--- src/rtl/s3ga_cfg_tx_pkg.sv ---
// Shared types, width macros and helpers for the S3GA configuration transmitter.
`ifndef S3GA_CFG_TX_MACROS
`define S3GA_CFG_TX_MACROS
`define CNT(n) (((n) > 1) ? $clog2(n) : 1)
`define V(n) [(n)-1:0]
`endif

package s3ga_cfg_tx_pkg;

  typedef enum logic [2:0] {
    S_IDLE  = 3'd0,
    S_RESET = 3'd1,
    S_LOAD  = 3'd2,
    S_WAIT  = 3'd3,
    S_DONE  = 3'd4,
    S_ERR   = 3'd5
  } state_e;

  // Number of CFG_W beats carried by one host word.
  function automatic int beats(input int host_w, input int cfg_w);
    return host_w / cfg_w;
  endfunction

endpackage

--- src/rtl/s3ga_cfg_tx_if.sv ---
// Host-side bitstream interface: start/len command plus valid/ready word stream.
interface s3ga_cfg_tx_if #(
  parameter int LEN_W  = 16,
  parameter int HOST_W = 30
) ();

  logic              start;
  logic [LEN_W-1:0]  len;
  logic [HOST_W-1:0] host_data;
  logic              host_valid;
  logic              host_ready;

  modport master (output start, len, host_data, host_valid, input host_ready);
  modport slave  (input start, len, host_data, host_valid, output host_ready);

endinterface

--- src/rtl/s3ga_cfg_ser.sv ---
// Parallel-in/serial-out gearbox: one HOST_W word in, HOST_W/CFG_W beats out, LSB beat first.
module s3ga_cfg_ser
  import s3ga_cfg_tx_pkg::*;
#(
  parameter int HOST_W = 30,
  parameter int CFG_W  = 5
) (
  input  logic           clk,
  input  logic           rst_n,
  input  logic           clr_i,
  input  logic `V(HOST_W) in_data_i,
  input  logic           in_valid_i,
  output logic           in_ready_o,
  output logic           out_valid_o,
  output logic `V(CFG_W)  out_data_o,
  output logic           empty_o
);

  localparam int BEATS = beats(HOST_W, CFG_W);
  localparam int REM_W = `CNT(BEATS);

  logic `V(HOST_W)   sr_q;
  logic [REM_W-1:0]  rem_q;
  logic              vld_q;
  logic `V(CFG_W)    dout_q;
  logic              load_s;

  // Empty once the final beat of a word is on the output, so the next word can follow without a bubble.
  assign empty_o     = (rem_q == '0);
  assign in_ready_o  = empty_o;
  assign load_s      = in_valid_i & in_ready_o;
  assign out_valid_o = vld_q;
  assign out_data_o  = dout_q;

  // Beat shifter; the beat register holds its last value while idle.
  always_ff @(posedge clk or negedge rst_n) begin
    if (!rst_n) begin
      sr_q   <= '0;
      rem_q  <= '0;
      vld_q  <= 1'b0;
      dout_q <= '0;
    end else if (clr_i) begin
      sr_q  <= '0;
      rem_q <= '0;
      vld_q <= 1'b0;
    end else if (load_s) begin
      dout_q <= in_data_i[CFG_W-1:0];
      sr_q   <= in_data_i >> CFG_W;
      rem_q  <= REM_W'(BEATS - 1);
      vld_q  <= 1'b1;
    end else if (rem_q != '0) begin
      dout_q <= sr_q[CFG_W-1:0];
      sr_q   <= sr_q >> CFG_W;
      rem_q  <= rem_q - REM_W'(1);
      vld_q  <= 1'b1;
    end else begin
      vld_q <= 1'b0;
    end
  end

endmodule

--- src/rtl/s3ga_cfg_tx.sv ---
// S3GA configuration transmitter: holds grst, streams host words as cfg beats, waits for cfgd.
module s3ga_cfg_tx
  import s3ga_cfg_tx_pkg::*;
#(
  parameter int M       = 4,
  parameter int CFG_W   = 5,
  parameter int HOST_W  = 30,
  parameter int LEN_W   = 16,
  parameter int RST_CYC = 8,
  parameter int TIMEOUT = 1024
) (
  input  logic                 clk,
  input  logic                 rst_n,
  s3ga_cfg_tx_if.slave         host,
  output logic                 grst,
  output logic [`CNT(M)-1:0]   m,
  output logic                 cfg,
  output logic `V(CFG_W)        cfg_o,
  input  logic                 cfgd,
  output logic                 busy,
  output logic                 done,
  output logic                 err
);

  localparam int MW = `CNT(M);
  localparam int RW = `CNT(RST_CYC);
  localparam int TW = `CNT(TIMEOUT);

  state_e            state_q;
  logic [LEN_W-1:0]  words_q;
  logic [RW-1:0]     rst_cnt_q;
  logic [TW-1:0]     tmr_q;
  logic [MW-1:0]     m_q;
  logic              grst_q;
  logic              busy_q;
  logic              done_q;
  logic              err_q;

  logic              load_en_s;
  logic              ser_ready_s;
  logic              ser_empty_s;
  logic              clr_s;
  logic              acc_s;

  // Words are only requested while some remain; an early cfgd flushes the gearbox at once.
  assign load_en_s       = (state_q == S_LOAD) && (words_q != '0);
  assign host.host_ready = load_en_s & ser_ready_s;
  assign acc_s           = host.host_valid & host.host_ready;
  assign clr_s           = (state_q != S_LOAD) | cfgd;

  s3ga_cfg_ser #(
    .HOST_W (HOST_W),
    .CFG_W  (CFG_W)
  ) u_ser (
    .clk         (clk),
    .rst_n       (rst_n),
    .clr_i       (clr_s),
    .in_data_i   (host.host_data),
    .in_valid_i  (host.host_valid & load_en_s),
    .in_ready_o  (ser_ready_s),
    .out_valid_o (cfg),
    .out_data_o  (cfg_o),
    .empty_o     (ser_empty_s)
  );

  assign grst = grst_q;
  assign m    = m_q;
  assign busy = busy_q;
  assign done = done_q;
  assign err  = err_q;

  // Sequencer, context counter and registered status outputs.
  always_ff @(posedge clk or negedge rst_n) begin
    if (!rst_n) begin
      state_q   <= S_IDLE;
      words_q   <= '0;
      rst_cnt_q <= '0;
      tmr_q     <= '0;
      m_q       <= '0;
      grst_q    <= 1'b0;
      busy_q    <= 1'b0;
      done_q    <= 1'b0;
      err_q     <= 1'b0;
    end else begin
      m_q    <= (m_q == MW'(M - 1)) ? '0 : m_q + MW'(1);
      done_q <= 1'b0;
      case (state_q)
        S_IDLE: begin
          if (host.start) begin
            words_q   <= host.len;
            err_q     <= 1'b0;
            rst_cnt_q <= '0;
            m_q       <= '0;
            grst_q    <= 1'b1;
            busy_q    <= 1'b1;
            state_q   <= S_RESET;
          end
        end
        S_RESET: begin
          if (rst_cnt_q == RW'(RST_CYC - 1)) begin
            tmr_q   <= '0;
            state_q <= (words_q == '0) ? S_WAIT : S_LOAD;
          end else begin
            rst_cnt_q <= rst_cnt_q + RW'(1);
          end
        end
        S_LOAD: begin
          if (acc_s) begin
            words_q <= words_q - LEN_W'(1);
          end
          if (cfgd) begin
            grst_q  <= 1'b0;
            err_q   <= 1'b1;
            state_q <= S_ERR;
          end else if ((words_q == '0) && ser_empty_s) begin
            tmr_q   <= '0;
            state_q <= S_WAIT;
          end
        end
        S_WAIT: begin
          if (cfgd) begin
            grst_q  <= 1'b0;
            done_q  <= 1'b1;
            state_q <= S_DONE;
          end else if (tmr_q == TW'(TIMEOUT - 1)) begin
            grst_q  <= 1'b0;
            err_q   <= 1'b1;
            state_q <= S_ERR;
          end else begin
            tmr_q <= tmr_q + TW'(1);
          end
        end
        S_DONE, S_ERR: begin
          busy_q  <= 1'b0;
          state_q <= S_IDLE;
        end
        default: begin
          grst_q  <= 1'b0;
          busy_q  <= 1'b0;
          state_q <= S_IDLE;
        end
      endcase
    end
  end

endmodule

--- src/flat_wrapper.sv ---
// flat-port wrapper written by rule: the top's interface ports become plain ports
module s3ga_cfg_tx_flat import s3ga_cfg_tx_pkg::*;
#(
  parameter int M       = 4,
  parameter int CFG_W   = 5,
  parameter int HOST_W  = 30,
  parameter int LEN_W   = 16,
  parameter int RST_CYC = 8,
  parameter int TIMEOUT = 1024
)
  (clk, rst_n, grst, m, cfg, cfg_o, cfgd, busy, done, err, host_start, host_len, host_host_data, host_host_valid, host_host_ready);
  s3ga_cfg_tx_if #(.LEN_W(LEN_W), .HOST_W(HOST_W)) host_i ();
  input  logic clk;
  input  logic rst_n;
  output logic grst;
  output logic [`CNT(M)-1:0] m;
  output logic cfg;
  output logic `V(CFG_W) cfg_o;
  input  logic cfgd;
  output logic busy;
  output logic done;
  output logic err;
  input wire logic [$bits(host_i.start)-1:0] host_start;
  input wire logic [$bits(host_i.len)-1:0] host_len;
  input wire logic [$bits(host_i.host_data)-1:0] host_host_data;
  input wire logic [$bits(host_i.host_valid)-1:0] host_host_valid;
  output wire logic [$bits(host_i.host_ready)-1:0] host_host_ready;
  assign host_i.start = host_start;
  assign host_i.len = host_len;
  assign host_i.host_data = host_host_data;
  assign host_i.host_valid = host_host_valid;
  assign host_host_ready = host_i.host_ready;
  s3ga_cfg_tx #(.M(M), .CFG_W(CFG_W), .HOST_W(HOST_W), .LEN_W(LEN_W), .RST_CYC(RST_CYC), .TIMEOUT(TIMEOUT)) u_core (.clk(clk), .rst_n(rst_n), .host(host_i), .grst(grst), .m(m), .cfg(cfg), .cfg_o(cfg_o), .cfgd(cfgd), .busy(busy), .done(done), .err(err));
endmodule
--- config.mk ---
export PLATFORM = ihp-sg13g2
export DESIGN_NAME = s3ga_cfg_tx_flat
export DESIGN_NICKNAME = d
export VERILOG_FILES = /design/src/rtl/s3ga_cfg_tx_pkg.sv /design/src/rtl/s3ga_cfg_tx_if.sv /design/src/rtl/s3ga_cfg_ser.sv /design/src/rtl/s3ga_cfg_tx.sv /design/src/flat_wrapper.sv
export SDC_FILE = /design/constraint.sdc
export NUM_CORES = 1
export LEC_CHECK = 0
export BUFFER_PORTS_ARGS = -buffer_cell sg13g2_buf_2
export CORE_MARGIN = 24
export CORE_UTILIZATION = 40
export CTS_CLUSTER_DIAMETER = 60
export CTS_CLUSTER_SIZE = 6
export DETAILED_ROUTE_END_ITERATION = 10
export MAX_ROUTING_LAYER = Metal4
export PLACE_DENSITY = 0.6
export SYNTH_ARGS = -nofsm -noshare
export SYNTH_HDL_FRONTEND = slang
export SYNTH_SLANG_ARGS = --single-unit
--- constraint.sdc ---
create_clock -name clk -period 2.3 [get_ports clk]
set_input_delay 0 -clock clk [delete_from_list [all_inputs] [get_ports clk]]
set_output_delay 0 -clock clk [all_outputs]
set_load 0.03 [all_outputs]
==> reports/summary.txt, run 1 <==
================================================================================
Distinct cell type count of the synthesized netlist ...............           33
Start point of the critical path .................................. u_core.state_q[2]$_DFFE_PN0P_
Height of the die .................................................     183.9 um
Syn avg cell area .................................................    16.28 um2
Total congestion overflow .........................................            0
GRT Resource Usage Total ..........................................       9.031%
Dominant cells by area after synthesis ............................ sg13g2_dfrbpq_1 48%, sg13g2_o21ai_1 6.3%, sg13g2_a221oi_1 4.5%, sg13g2_nor2_1 3.5%, sg13g2_a21o_1 3.3%
Worst Path Arrival ................................................      2.07 ns
Pins over their fanout limit ......................................            1
Number of top-level pins ..........................................           64
Synthesized netlist net count .....................................          505
Final-report hold violation count .................................            0
Minimum clock period ..............................................     1.880 ns
Final period util .................................................       81.74%
Post-route DRC violation count ....................................            0
Vias after detailed routing .......................................         3789
Chip Width ........................................................     183.9 um
Vias per std cell .................................................        6.315
Share of the yosys chip area belonging to registers ...............       47.73%
H-tree depth ......................................................            4
Number of cell rows ...............................................           35
Insertion delay of the later-clocked pin in the worst-skew pair ...      0.34 ns
Simple-gate share of the synthesized area .........................       22.00%
Final net count ...................................................          645
Via count of the first global-routing pass ........................         4053
Maximum number of pins on one net before global-route repair ......           17
Final Routed Wirelength ...........................................     15770 um
Crit start category ...............................................    flip-flop
Number of pins exceeding their max-slew limit in the final report .            0
Sw Share ..........................................................       27.49%
Routability Congestion ............................................       0.6273
Instance count of the mapped netlist ..............................          454
Switch Pwr ........................................................     1.159 mW
Critical R2R Launch ............................................... u_core.state_q[2]$_DFFE_PN0P_
Achievable frequency ..............................................    531.9 MHz
Mux share of post-synthesis cell area .............................       3.192%
Outcome ........................................................... finished with violations
Slack of the worst reg-to-reg path ................................      0.42 ns
Post-synthesis xor/xnor area fraction .............................      0.3929%
Violation count after the first detailed-routing iteration ........          199
Maximum vdd ir drop ...............................................     4.313 mV
LEAKAGE ...........................................................     608.3 nW
Worst slew margin .................................................       82.32%
Setup-failing EPs final ...........................................            0
Slew at the pin closest to its max-slew limit .....................    0.4433 ns
Starting Density ..................................................       41.12%
Area of the die ...................................................    33830 um2
Cell area after synthesis .........................................     7390 um2
Proportion of layout cells with a drive suffix above 1 ............       14.50%
Number of post-CTS setup repair buffers ...........................            0
Cell at the root of the clock tree ................................ sg13g2_buf_4
Antenna violations before repair ..................................            0
Cell type contributing the most total cell area after synthesis ... sg13g2_dfrbpq_1
Path category of the worst min-delay check ........................    in -> reg
Number of synthesized register bits ...............................           72
Antenna diodes ....................................................            0
Reg clk slew, reported paths ......................................      0.03 ns
Count of max-cap constraint violations ............................            0
Endpoint of the lowest-slack register-to-register path ............ u_core.u_ser.sr_q[24]$_DFFE_PN0P_
Total design power ................................................     4.218 mW
Power Dens Cells .................................................. 462.9 nW/um2
Floorplan core area ...............................................    17970 um2
TritonCTS clock tree ..............................................         done
Number of well-tap cells placed ...................................            0
First-pass GRT wire length ........................................     25780 um
ANT nets after route ..............................................            0
RSZ-0062 raised after global routing ..............................           no
Area growth, synth to finish ......................................       23.30%
Yosys warnings ....................................................            1
Combinational fraction of design power ............................        25.6%
Setup WS pre-CTS ..................................................    0.5857 ns
Endpoint required time on the critical path .......................      2.49 ns
Main combinational cell family by area after synthesis ............ simple AND/OR/NAND/NOR gates
Violated checks ................................................... max-fanout violations
Worst-path fanout max .............................................            8
Portion of total power attributed to the clock network ............        20.9%
Setup TNS .........................................................         0 ns
DR pass1 iterations ...............................................            4
End point of the critical path .................................... u_core.u_ser.sr_q[24]$_DFFE_PN0P_
Max clock buf depth ...............................................            2
Smallest setup slack after layout .................................    0.4199 ns
Synthesized-area fraction occupied by ao, oa, aoi and oai cells ...       18.19%
Setup clock skew after layout .....................................  0.009063 ns
Type of the worst setup path ......................................   reg -> reg
Total internal power ..............................................     3.058 mW
Area fraction of the dominant cell type after synthesis ...........       47.73%
Post-DP HPWL ......................................................     11850 um
Non-Filler Instances ..............................................          600
R2R cell count ....................................................            7
Total CTS buffers .................................................           17
Number of clock sinks .............................................           72
Wire length per cell ..............................................     26.28 um
Cell count after placement ........................................          523
Critical Path Sink Type ...........................................    flip-flop
Sequential share of power .........................................        53.5%
Port-buffer cells .................................................           63
================================================================================
-- layout make-up --
class / instances / area, um2
clock inverter: 8 / 43.55
inverter: 25 / 136.1
clock buffer: 17 / 391.9
multi-input combinational: 314 / 3235
fill: 1035 / 8860
timing repair buffer: 164 / 1778
sequential: 72 / 3527
-- metal layers --
metal	vias to the layer above	global-route usage (%)	wire (um)	part of all wire (%)
Metal1	1976	-	-	-
Metal2	1759	16.28	8618	55
Metal3	54	10.41	6957	44
Metal4	0	0	191	1.2
Metal5	-	-	0	0
-- power groups by stage --
| stage | clock [mW] | combinational [mW] | sequential, mW |
|---|---|---|---|
| 2_1_floorplan | 0 | 0.776 | 2.28 |
| 3_3_place_gp | 0 | 1.01 | 2.26 |
| 3_5_place_dp | 0 | 1.02 | 2.27 |
| 4_1_cts | 0.898 | 1.08 | 2.26 |
| 5_1_grt | 0.949 | 1.20 | 2.28 |
| 6_report | 0.883 | 1.08 | 2.26 |
-- flip-flops by register name, indices dropped and copies added (netlist names) --
| signal | count |
|---|---|
| u_core.tmr_q | 10 |
| u_core.u_ser.rem_q | 3 |
| u_core.busy | 1 |
| u_core.u_ser.out_valid_o | 1 |
| u_core.state_q | 3 |
| u_core.u_ser.sr_q | 25 |
| u_core.err | 1 |
| u_core.u_ser.out_data_o | 5 |
| u_core.m | 2 |
| u_core.done | 1 |
| u_core.grst | 1 |
| u_core.words_q | 16 |
| u_core.rst_cnt_q | 3 |
-- synthesized netlist by cell type --
master / count
sg13g2_and3_1: 2
sg13g2_and2_1: 4
sg13g2_a21o_1: 19
sg13g2_xnor2_1: 1
sg13g2_o21ai_1: 51
sg13g2_nor4_2: 3
sg13g2_a22oi_1: 16
sg13g2_nor3_1: 24
sg13g2_nor4_1: 5
sg13g2_inv_1: 25
sg13g2_a21oi_1: 13
sg13g2_a221oi_1: 23
sg13g2_nand3_1: 21
sg13g2_and4_1: 4
sg13g2_nand2b_1: 7
sg13g2_nand2_2: 1
sg13g2_xor2_1: 1
sg13g2_or3_1: 3
sg13g2_buf_4: 6
sg13g2_nand2_1: 23
sg13g2_nor2_1: 36
sg13g2_nand3b_1: 3
sg13g2_a21oi_2: 1
sg13g2_mux2_1: 13
sg13g2_buf_1: 18
sg13g2_dfrbpq_1: 72
sg13g2_nand4_1: 13
sg13g2_buf_2: 12
sg13g2_nor2b_1: 19
sg13g2_nor2_2: 1
sg13g2_or2_1: 5
sg13g2_buf_8: 7
sg13g2_or4_1: 2
-- cell usage in the layout, fill, tap and decap left out --
| cell type | Yosys | routed |
|---|---|---|
| sg13g2_a221oi_1 | 23 | 23 |
| sg13g2_nor2b_1 | 19 | 19 |
| sg13g2_buf_1 | 18 | 48 |
| sg13g2_nand4_1 | 13 | 13 |
| sg13g2_nor2_1 | 36 | 36 |
| sg13g2_xnor2_1 | 1 | 1 |
| sg13g2_xor2_1 | 1 | 1 |
| sg13g2_inv_1 | 25 | 33 |
| sg13g2_buf_2 | 12 | 64 |
| sg13g2_buf_8 | 7 | 16 |
| sg13g2_dfrbpq_1 | 72 | 72 |
| sg13g2_nand2_2 | 1 | 1 |
| sg13g2_or2_1 | 5 | 5 |
| sg13g2_nand3_1 | 21 | 21 |
| sg13g2_or4_1 | 2 | 2 |
| sg13g2_buf_4 | 6 | 1 |
| sg13g2_nor4_1 | 5 | 5 |
| sg13g2_mux2_1 | 13 | 13 |
| sg13g2_nand2_1 | 23 | 23 |
| sg13g2_a21oi_1 | 13 | 13 |
| sg13g2_a21oi_2 | 1 | 1 |
| sg13g2_nand2b_1 | 7 | 7 |
| sg13g2_nor4_2 | 3 | 3 |
| sg13g2_o21ai_1 | 51 | 51 |
| sg13g2_a21o_1 | 19 | 19 |
| sg13g2_nand3b_1 | 3 | 3 |
| sg13g2_and3_1 | 2 | 2 |
| sg13g2_and2_1 | 4 | 4 |
| sg13g2_a22oi_1 | 16 | 16 |
| sg13g2_nor3_1 | 24 | 24 |
| sg13g2_or3_1 | 3 | 3 |
| sg13g2_and4_1 | 4 | 4 |
| sg13g2_nor2_2 | 1 | 1 |
| sg13g2_dlygate4sd3_1 | 0 | 52 |
-- per-stage QoR --
stage / area (um2) / utilization (%) / hold slack (ns)
finish: 9112 / 50.70 / 0.09181
global route: 9112 / 50.70 / 0.09893
CTS: 9112 / 50.70 / 0.07903
detailed placement: 7827 / 43.55 / 0.1711
global placement: 7827 / 43.55 / 0.1671
floorplan: 7390 / - / 0.09701
-- worst min path at each step --
stage	cells after the start	slack (ns)	to	start
after floorplan	0	0.1	u_core.busy$_DFFE_PN0P_	rst_n
after global placement	3	0.17	u_core.u_ser.sr_q[24]$_DFFE_PN0P_	host_host_data[29]
after detailed placement	3	0.17	u_core.u_ser.sr_q[21]$_DFFE_PN0P_	host_host_data[26]
after CTS	4	0.08	u_core.u_ser.sr_q[24]$_DFFE_PN0P_	host_host_valid
after global routing	4	0.1	u_core.u_ser.sr_q[24]$_DFFE_PN0P_	host_host_valid
final	4	0.09	u_core.u_ser.sr_q[24]$_DFFE_PN0P_	host_host_valid
-- what timing repair did --
action | CTS | global route
hold buffers | 52 | 0
gates resized for setup | 0 | 0
endpoints found under the hold margin | 53 | 0
-- worst max-delay path, cell delays in order, from the launching register on --
cell and delay [ns]:
sg13g2_dfrbpq_1 0.24, sg13g2_nor2b_1 0.24, sg13g2_buf_1 0.18, sg13g2_nand2_1 0.26, sg13g2_nor2_2 0.25, sg13g2_nand3_1 0.13, sg13g2_dlygate4sd3_1 0.41, sg13g2_o21ai_1 0.04
-- cell families after synthesis --
kind of cell | Yosys count
buf+inv | 68
xor+xnor | 2
simple gates | 176
flops | 72
mux | 13
compound gates | 123
(Power assumes the default switching activity.)
==> run 2, diff against run 1 <==
Settings changed: ABC_AREA from default to 1.
Clock period 2.3 ns to 1.8 ns, I/O delays scaled along.
==> reports/summary.txt, run 2 <==
================================================================================
Maximum number of pins on one net before global-route repair ......           17
Non-Filler Instances ..............................................          691
Syn avg cell area .................................................    14.34 um2
Final period util .................................................       98.99%
Endpoint required time on the critical path .......................      2.00 ns
Slew at the pin closest to its max-slew limit .....................    0.2601 ns
Routability Congestion ............................................       0.6469
Worst-path fanout max .............................................            8
Total design power ................................................     5.525 mW
Final-report hold violation count .................................            0
Longest individual stage delay on the worst path ..................      0.19 ns
Share of the yosys chip area belonging to registers ...............       48.42%
Critical Path Sink Type ...........................................    flip-flop
Count of max-cap constraint violations ............................            0
Antenna violations before repair ..................................            0
Sw Share ..........................................................       27.26%
Pins over their fanout limit ......................................            1
H-tree depth ......................................................            4
Portion of total power attributed to the clock network ............        20.1%
Total internal power ..............................................     4.018 mW
Instance count of the mapped netlist ..............................          508
Area of the die ...................................................    33470 um2
Number of flip-flops in the largest register ......................           25
Total congestion overflow .........................................            0
Worst Path Arrival ................................................      1.98 ns
CP bufs+invs ......................................................            2
Synthesized netlist net count .....................................          559
Achievable frequency ..............................................    561.2 MHz
Chip Width ........................................................     183.0 um
Number of cell rows ...............................................           35
Number of clock sinks .............................................           72
Post-synth top flop ............................................... sg13g2_dfrbpq_1
Mux share of post-synthesis cell area .............................           0%
Violated checks ................................................... max-fanout violations
Minimum clock period ..............................................     1.782 ns
DR pass1 iterations ...............................................            4
Registers with the most flip-flops ................................ u_core.u_ser.sr_q x25, u_core.words_q x16, u_core.tmr_q x10
Insertion delay of the later-clocked pin in the worst-skew pair ...      0.33 ns
Worst slew margin .................................................       89.63%
Reg clk slew, reported paths ......................................      0.03 ns
Antenna diodes ....................................................            0
Setup clock skew after layout .....................................  0.003105 ns
Number of synthesized register bits ...............................           72
Max clock buf depth ...............................................            2
Post-route DRC violation count ....................................            0
Number of pins exceeding their max-slew limit in the final report .            0
Combinational fraction of design power ............................        29.9%
Vias per std cell .................................................        5.318
Leading cell type in the layout, fill and taps excluded ........... sg13g2_nand2_1
Synthesized-area fraction occupied by ao, oa, aoi and oai cells ...       8.592%
Dominant cells by area after synthesis ............................ sg13g2_dfrbpq_1 48%, sg13g2_nand2_1 18%, sg13g2_o21ai_1 4.6%, sg13g2_buf_8 4.2%, sg13g2_nand3_1 4.0%
Final net count ...................................................          736
Violation count after the first detailed-routing iteration ........          112
Cell count after placement ........................................          597
Number of well-tap cells placed ...................................            0
LEAKAGE ...........................................................     582.3 nW
Most frequently used cell type in the post-synthesis netlist ...... sg13g2_nand2_1
Cell chain of the critical path ................................... nor2_2 > nand4_1 > nor3_2 > nand3_1 > nor3_2 > nand3_1 > buf_2 > o21ai_1 > nand2_2 > buf_8 > o21ai_1
Switch Pwr ........................................................     1.506 mW
Cell at the root of the clock tree ................................ sg13g2_buf_4
Wire length per cell ..............................................     20.87 um
First-pass GRT wire length ........................................     22730 um
Port-buffer cells .................................................           63
TritonCTS clock tree ..............................................         done
Final Routed Wirelength ...........................................     14420 um
Cell area after layout ............................................     9475 um2
Commonest non-fill, non-tap cells in the layout ................... 159 x sg13g2_nand2_1, 73 x sg13g2_buf_2, 70 x sg13g2_dfrbpq_1
Post-synthesis xor/xnor area fraction .............................       1.993%
Path category of the worst min-delay check ........................    in -> reg
Area growth, synth to finish ......................................       30.06%
Vias after detailed routing .......................................         3675
Setup-failing EPs final ...........................................            0
Simple-gate share of the synthesized area .........................       31.71%
Crit start category ...............................................    flip-flop
Via count of the first global-routing pass ........................         3858
Slowest cell on crit path ......................................... sg13g2_dfrbpq_2
Number of top-level pins ..........................................           64
Register ranked first by flip-flop count .......................... u_core.u_ser.sr_q
Sequential share of power .........................................        50.0%
Slack of the worst reg-to-reg path ................................      0.02 ns
Type of the worst setup path ......................................   reg -> reg
Total CTS buffers .................................................           17
Distinct cell type count of the synthesized netlist ...............           29
Starting Density ..................................................       40.82%
Main combinational cell family by area after synthesis ............ simple AND/OR/NAND/NOR gates
ANT nets after route ..............................................            0
Cell type contributing the most total cell area after synthesis ... sg13g2_dfrbpq_1
RSZ-0062 raised after global routing ..............................          yes
Min Hold Slack ....................................................   0.03884 ns
Yosys warnings ....................................................            1
Floorplan core area ...............................................    17840 um2
Post-layout util ..................................................       53.10%
Height of the die .................................................     183.0 um
Maximum vdd ir drop ...............................................     14.62 mV
Placed Area .......................................................     7838 um2
Post-DP HPWL ......................................................     10630 um
Proportion of layout cells with a drive suffix above 1 ............       23.15%
Area fraction of the dominant cell type after synthesis ...........       48.42%
Family with the most delay on the worst path ...................... simple AND/OR/NAND/NOR gates
Commonest cells in the netlist .................................... 182 x sg13g2_nand2_1, 72 x sg13g2_dfrbpq_1, 44 x sg13g2_inv_1
Outcome ........................................................... finished with violations
GRT Resource Usage Total ..........................................       8.119%
Power Dens Cells .................................................. 583.2 nW/um2
Cell area after synthesis .........................................     7285 um2
================================================================================
-- run 2: power groups by stage --
stage | Combinational [mW] | Sequential (mW) | Clock (mW)
global route | 1.85 | 2.79 | 1.20
global placement | 1.36 | 2.78 | 0
detailed placement | 1.38 | 2.79 | 0
finish | 1.65 | 2.76 | 1.11
CTS | 1.45 | 2.77 | 1.14
floorplan | 1.05 | 2.82 | 0
-- run 2: cell families (layout without fill, tap and decap cells) --
| logic type | after synthesis | count (layout) |
|---|---|---|
| buf+inv | 70 | 253 |
| xor+xnor | 10 | 10 |
| flops | 72 | 72 |
| compound gates | 66 | 66 |
| simple gates | 290 | 290 |
-- run 2: worst paths after layout --
check,to,cells after the start,from
setup / recovery,u_core.tmr_q[9]$_DFFE_PN0P_,11,u_core.words_q[1]$_DFFE_PN0P_
setup reg to reg,u_core.tmr_q[9]$_DFFE_PN0P_,11,u_core.words_q[1]$_DFFE_PN0P_
min in group asynchronous,u_core.u_ser.sr_q[10]$_DFFE_PN0P_,2,rst_n
hold reg to reg,u_core.tmr_q[8]$_DFFE_PN0P_,2,u_core.tmr_q[8]$_DFFE_PN0P_
hold / removal,u_core.busy$_DFFE_PN0P_,4,host_start
max in group asynchronous,u_core.u_ser.rem_q[0]$_DFFE_PN0P_,4,rst_n
-- run 2: per-layer routing --
| metal | routed length [um] | vias up | track usage, % |
|---|---|---|---|
| Metal2 | 7954 | 1611 | 14.72 |
| Metal1 | - | 2021 | - |
| Metal5 | 0 | - | - |
| Metal4 | 277 | 0 | 0.05368 |
| Metal3 | 6193 | 43 | 9.247 |
-- run 2: worst reg2reg max path, stage by stage (launching register included) --
cell,delay [ns]
sg13g2_dfrbpq_2,0.19
sg13g2_nor2_2,0.06
sg13g2_nand4_1,0.18
sg13g2_nor3_2,0.15
sg13g2_nand3_1,0.15
sg13g2_nor3_2,0.18
sg13g2_nand3_1,0.18
sg13g2_buf_2,0.12
sg13g2_o21ai_1,0.12
sg13g2_nand2_2,0.13
sg13g2_buf_8,0.12
sg13g2_o21ai_1,0.08
-- run 2: layout make-up --
cell class	instances	area, um2
Sequential cell	72	3531
Clock buffer	17	391.9
Fill cell	1027	8370
Multi-Input combinational cell	366	3175
Clock inverter	8	43.55
Inverter	46	268.5
Timing Repair Buffer	182	2065
-- run 2: stage by stage --
| step | setup TNS (ns) | setup WS (ns) |
|---|---|---|
| after CTS | 0 | 0.002482 |
| after global placement | 0 | 0.07422 |
| after detailed placement | 0 | 0.01883 |
| final | 0 | 0.01813 |
| after floorplan | 0 | 0.1433 |
| after global routing | -1.037 | -0.07755 |
-- run 2: repair_timing --
| action | 4_1_cts | 5_1_grt |
|---|---|---|
| setup endpoints to repair | 0 | 60 |
| setup buffers | 0 | 21 |
| hold buffers | 48 | 0 |
| gates resized for setup | 0 | 64 |
| hold endpoints to repair | 52 | 0 |
==> run 3, diff against run 2 <==
--- a/config.mk
+++ b/config.mk
@@ -13,4 +13,5 @@
 export CTS_CLUSTER_SIZE = 6
 export DETAILED_ROUTE_END_ITERATION = 10
+export HOLD_SLACK_MARGIN = 0.05
 export MAX_ROUTING_LAYER = Metal4
 export PLACE_DENSITY = 0.6
==> constraint.sdc (replaced) <==
create_clock -name clk -period 1.8 [get_ports clk]
set_input_delay 0 -clock clk [delete_from_list [all_inputs] [get_ports clk]]
set_output_delay 0 -clock clk [all_outputs]
set_load 0.01 [all_outputs]
==> reports/summary.txt, run 3 (synthesis gave the netlist of run 2 again) <==
================================================================================
First-pass GRT wire length ........................................     22770 um
Outcome ........................................................... finished with violations
Worst Path Arrival ................................................      1.98 ns
Setup WS pre-CTS ..................................................   0.01883 ns
Max clock buf depth ...............................................            2
Registers with the most flip-flops ................................ u_core.u_ser.sr_q x25, u_core.words_q x16, u_core.tmr_q x10
Final-report hold violation count .................................            0
Number of pins exceeding their max-slew limit in the final report .            0
Path category of the worst min-delay check ........................    in -> reg
Register ranked first by flip-flop count .......................... u_core.u_ser.sr_q
Top layer reached by signal wires .................................       Metal4
Cell chain of the critical path ................................... nor2_2 > nand4_1 > nor3_2 > nand3_1 > nor3_2 > nand3_1 > buf_2 > o21ai_1 > nand2_2 > buf_8 > o21ai_1
Number of cell rows ...............................................           35
Pins over their fanout limit ......................................            1
Worst slew margin .................................................       89.37%
Area growth, synth to finish ......................................       30.31%
Post-DP HPWL ......................................................     10630 um
Achievable frequency ..............................................    562.2 MHz
Number of flip-flops in the largest register ......................           25
Floorplan core area ...............................................    17840 um2
Length of routed Metal3 wiring ....................................      6250 um
Metal4 wirelength from detailed routing ...........................       189 um
Area of the die ...................................................    33470 um2
Setup-failing EPs final ...........................................            0
Smallest setup slack after layout .................................   0.02136 ns
Maximum number of pins on one net before global-route repair ......           17
Post-route DRC violation count ....................................            0
Proportion of layout cells with a drive suffix above 1 ............       23.09%
ANT nets after route ..............................................            0
Violation count after the first detailed-routing iteration ........           99
Type of the worst setup path ......................................   reg -> reg
Count of max-cap constraint violations ............................            0
Reg clk slew, reported paths ......................................      0.03 ns
Cell area after layout ............................................     9493 um2
H-tree depth ......................................................            4
GRT Resource Usage Total ..........................................       8.139%
LEAKAGE ...........................................................     580.1 nW
DR pass1 iterations ...............................................            4
Final net count ...................................................          738
Chip Width ........................................................     183.0 um
Commonest non-fill, non-tap cells in the layout ................... 159 x sg13g2_nand2_1, 74 x sg13g2_buf_2, 70 x sg13g2_dfrbpq_1
Number of top-level pins ..........................................           64
Filler Cell Count .................................................         1030
Leading cell type in the layout, fill and taps excluded ........... sg13g2_nand2_1
Number of well-tap cells placed ...................................            0
Maximum vdd ir drop ...............................................     14.63 mV
Slew at the pin closest to its max-slew limit .....................    0.2666 ns
Antenna violations before repair ..................................            0
Critical Path Sink Type ...........................................    flip-flop
Longest individual stage delay on the worst path ..................      0.19 ns
Family with the most delay on the worst path ...................... simple AND/OR/NAND/NOR gates
Multi-input combinational cell area ...............................     3175 um2
Number of clock sinks .............................................           72
Routability Congestion ............................................       0.6469
Total CTS buffers .................................................           17
Via count of the first global-routing pass ........................         3864
Vias after detailed routing .......................................         3686
Vias per std cell .................................................        5.319
Final period util .................................................       98.81%
Setup clock skew after layout .....................................  0.004321 ns
Height of the die .................................................     183.0 um
TritonCTS clock tree ..............................................         done
Minimum clock period ..............................................     1.779 ns
Total design power ................................................     5.468 mW
Insertion delay of the later-clocked pin in the worst-skew pair ...      0.33 ns
Setup TNS .........................................................         0 ns
Antenna diodes ....................................................            0
Worst-path fanout max .............................................            8
Crit start category ...............................................    flip-flop
Cell at the root of the clock tree ................................ sg13g2_buf_4
Violated checks ................................................... max-fanout violations
Storage cell area .................................................     3531 um2
CP bufs+invs ......................................................            2
Wire length on Metal2 .............................................      8094 um
Starting Density ..................................................       40.82%
Wire length per cell ..............................................     20.97 um
RSZ-0062 raised after global routing ..............................          yes
Total congestion overflow .........................................            0
Endpoint required time on the critical path .......................      2.00 ns
Placed Area .......................................................     7838 um2
Port-buffer cells .................................................           63
Min Hold Slack ....................................................    0.2096 ns
Power Dens Cells .................................................. 576.0 nW/um2
Slowest cell on crit path ......................................... sg13g2_dfrbpq_2
Final Routed Wirelength ...........................................     14540 um
================================================================================
[run 3: cell count changes in the layout (fill, tap and decap cells not counted), sizes merged]
cell,change
dlygate4sd3,+2
[run 3: path summary, 6_finish.rpt]
| check | start | to | slack (ns) | cells after the start |
|---|---|---|---|---|
| hold reg to reg | u_core.tmr_q[8]$_DFFE_PN0P_ | u_core.tmr_q[8]$_DFFE_PN0P_ | 0.29 | 2 |
| min in group asynchronous | rst_n | u_core.u_ser.sr_q[10]$_DFFE_PN0P_ | 0.29 | 2 |
| setup reg to reg | u_core.words_q[1]$_DFFE_PN0P_ | u_core.tmr_q[9]$_DFFE_PN0P_ | 0.02 | 11 |
| setup / recovery | u_core.words_q[1]$_DFFE_PN0P_ | u_core.tmr_q[9]$_DFFE_PN0P_ | 0.02 | 11 |
| max in group asynchronous | rst_n | u_core.u_ser.rem_q[0]$_DFFE_PN0P_ | 0.95 | 4 |
| hold / removal | host_host_data[25] | u_core.u_ser.sr_q[20]$_DFFE_PN0P_ | 0.21 | 4 |
[run 3: stage by stage]
step                utilization [%]  std cells
finish                        53.20        693
global route                  53.20        693
CTS                           50.94        672
detailed placement            43.92        597
global placement              43.92        597
floorplan                         -        508
[run 3: area by class of cell]
cell class	count	area share, %
clock inverter	8	0.4587
multi-input combinational	366	33.45
timing repair buffer	184	21.94
sequential	72	37.19
clock buffer	17	4.128
inverter	46	2.829
[run 3: tightest hold or removal path, cell delays in order]
cell and delay [ns]:
sg13g2_dlygate4sd3_1 0.36, sg13g2_buf_2 0.07, sg13g2_nand2_1 0.03, sg13g2_nand2_1 0.04
[run 3: repair_timing]
item,in CTS,in global routing
resized for setup,0,62
setup buffers,0,21
endpoints found under the hold margin,55,0
hold buffers,50,0
endpoints found under the setup margin,0,59
[run 3: where the power goes]
group          internal (mW)  total [mW]  switching [mW]
clock                  0.682        1.12           0.434
sequential              2.63        2.76           0.130
combinational          0.694        1.59           0.896
[run 3: metal layers]
metal | vias up | global-route usage (%)
Metal4 | 0 | 0.05368
Metal2 | 1622 | 14.79
Metal1 | 2025 | -
Metal5 | - | -
Metal3 | 39 | 9.247
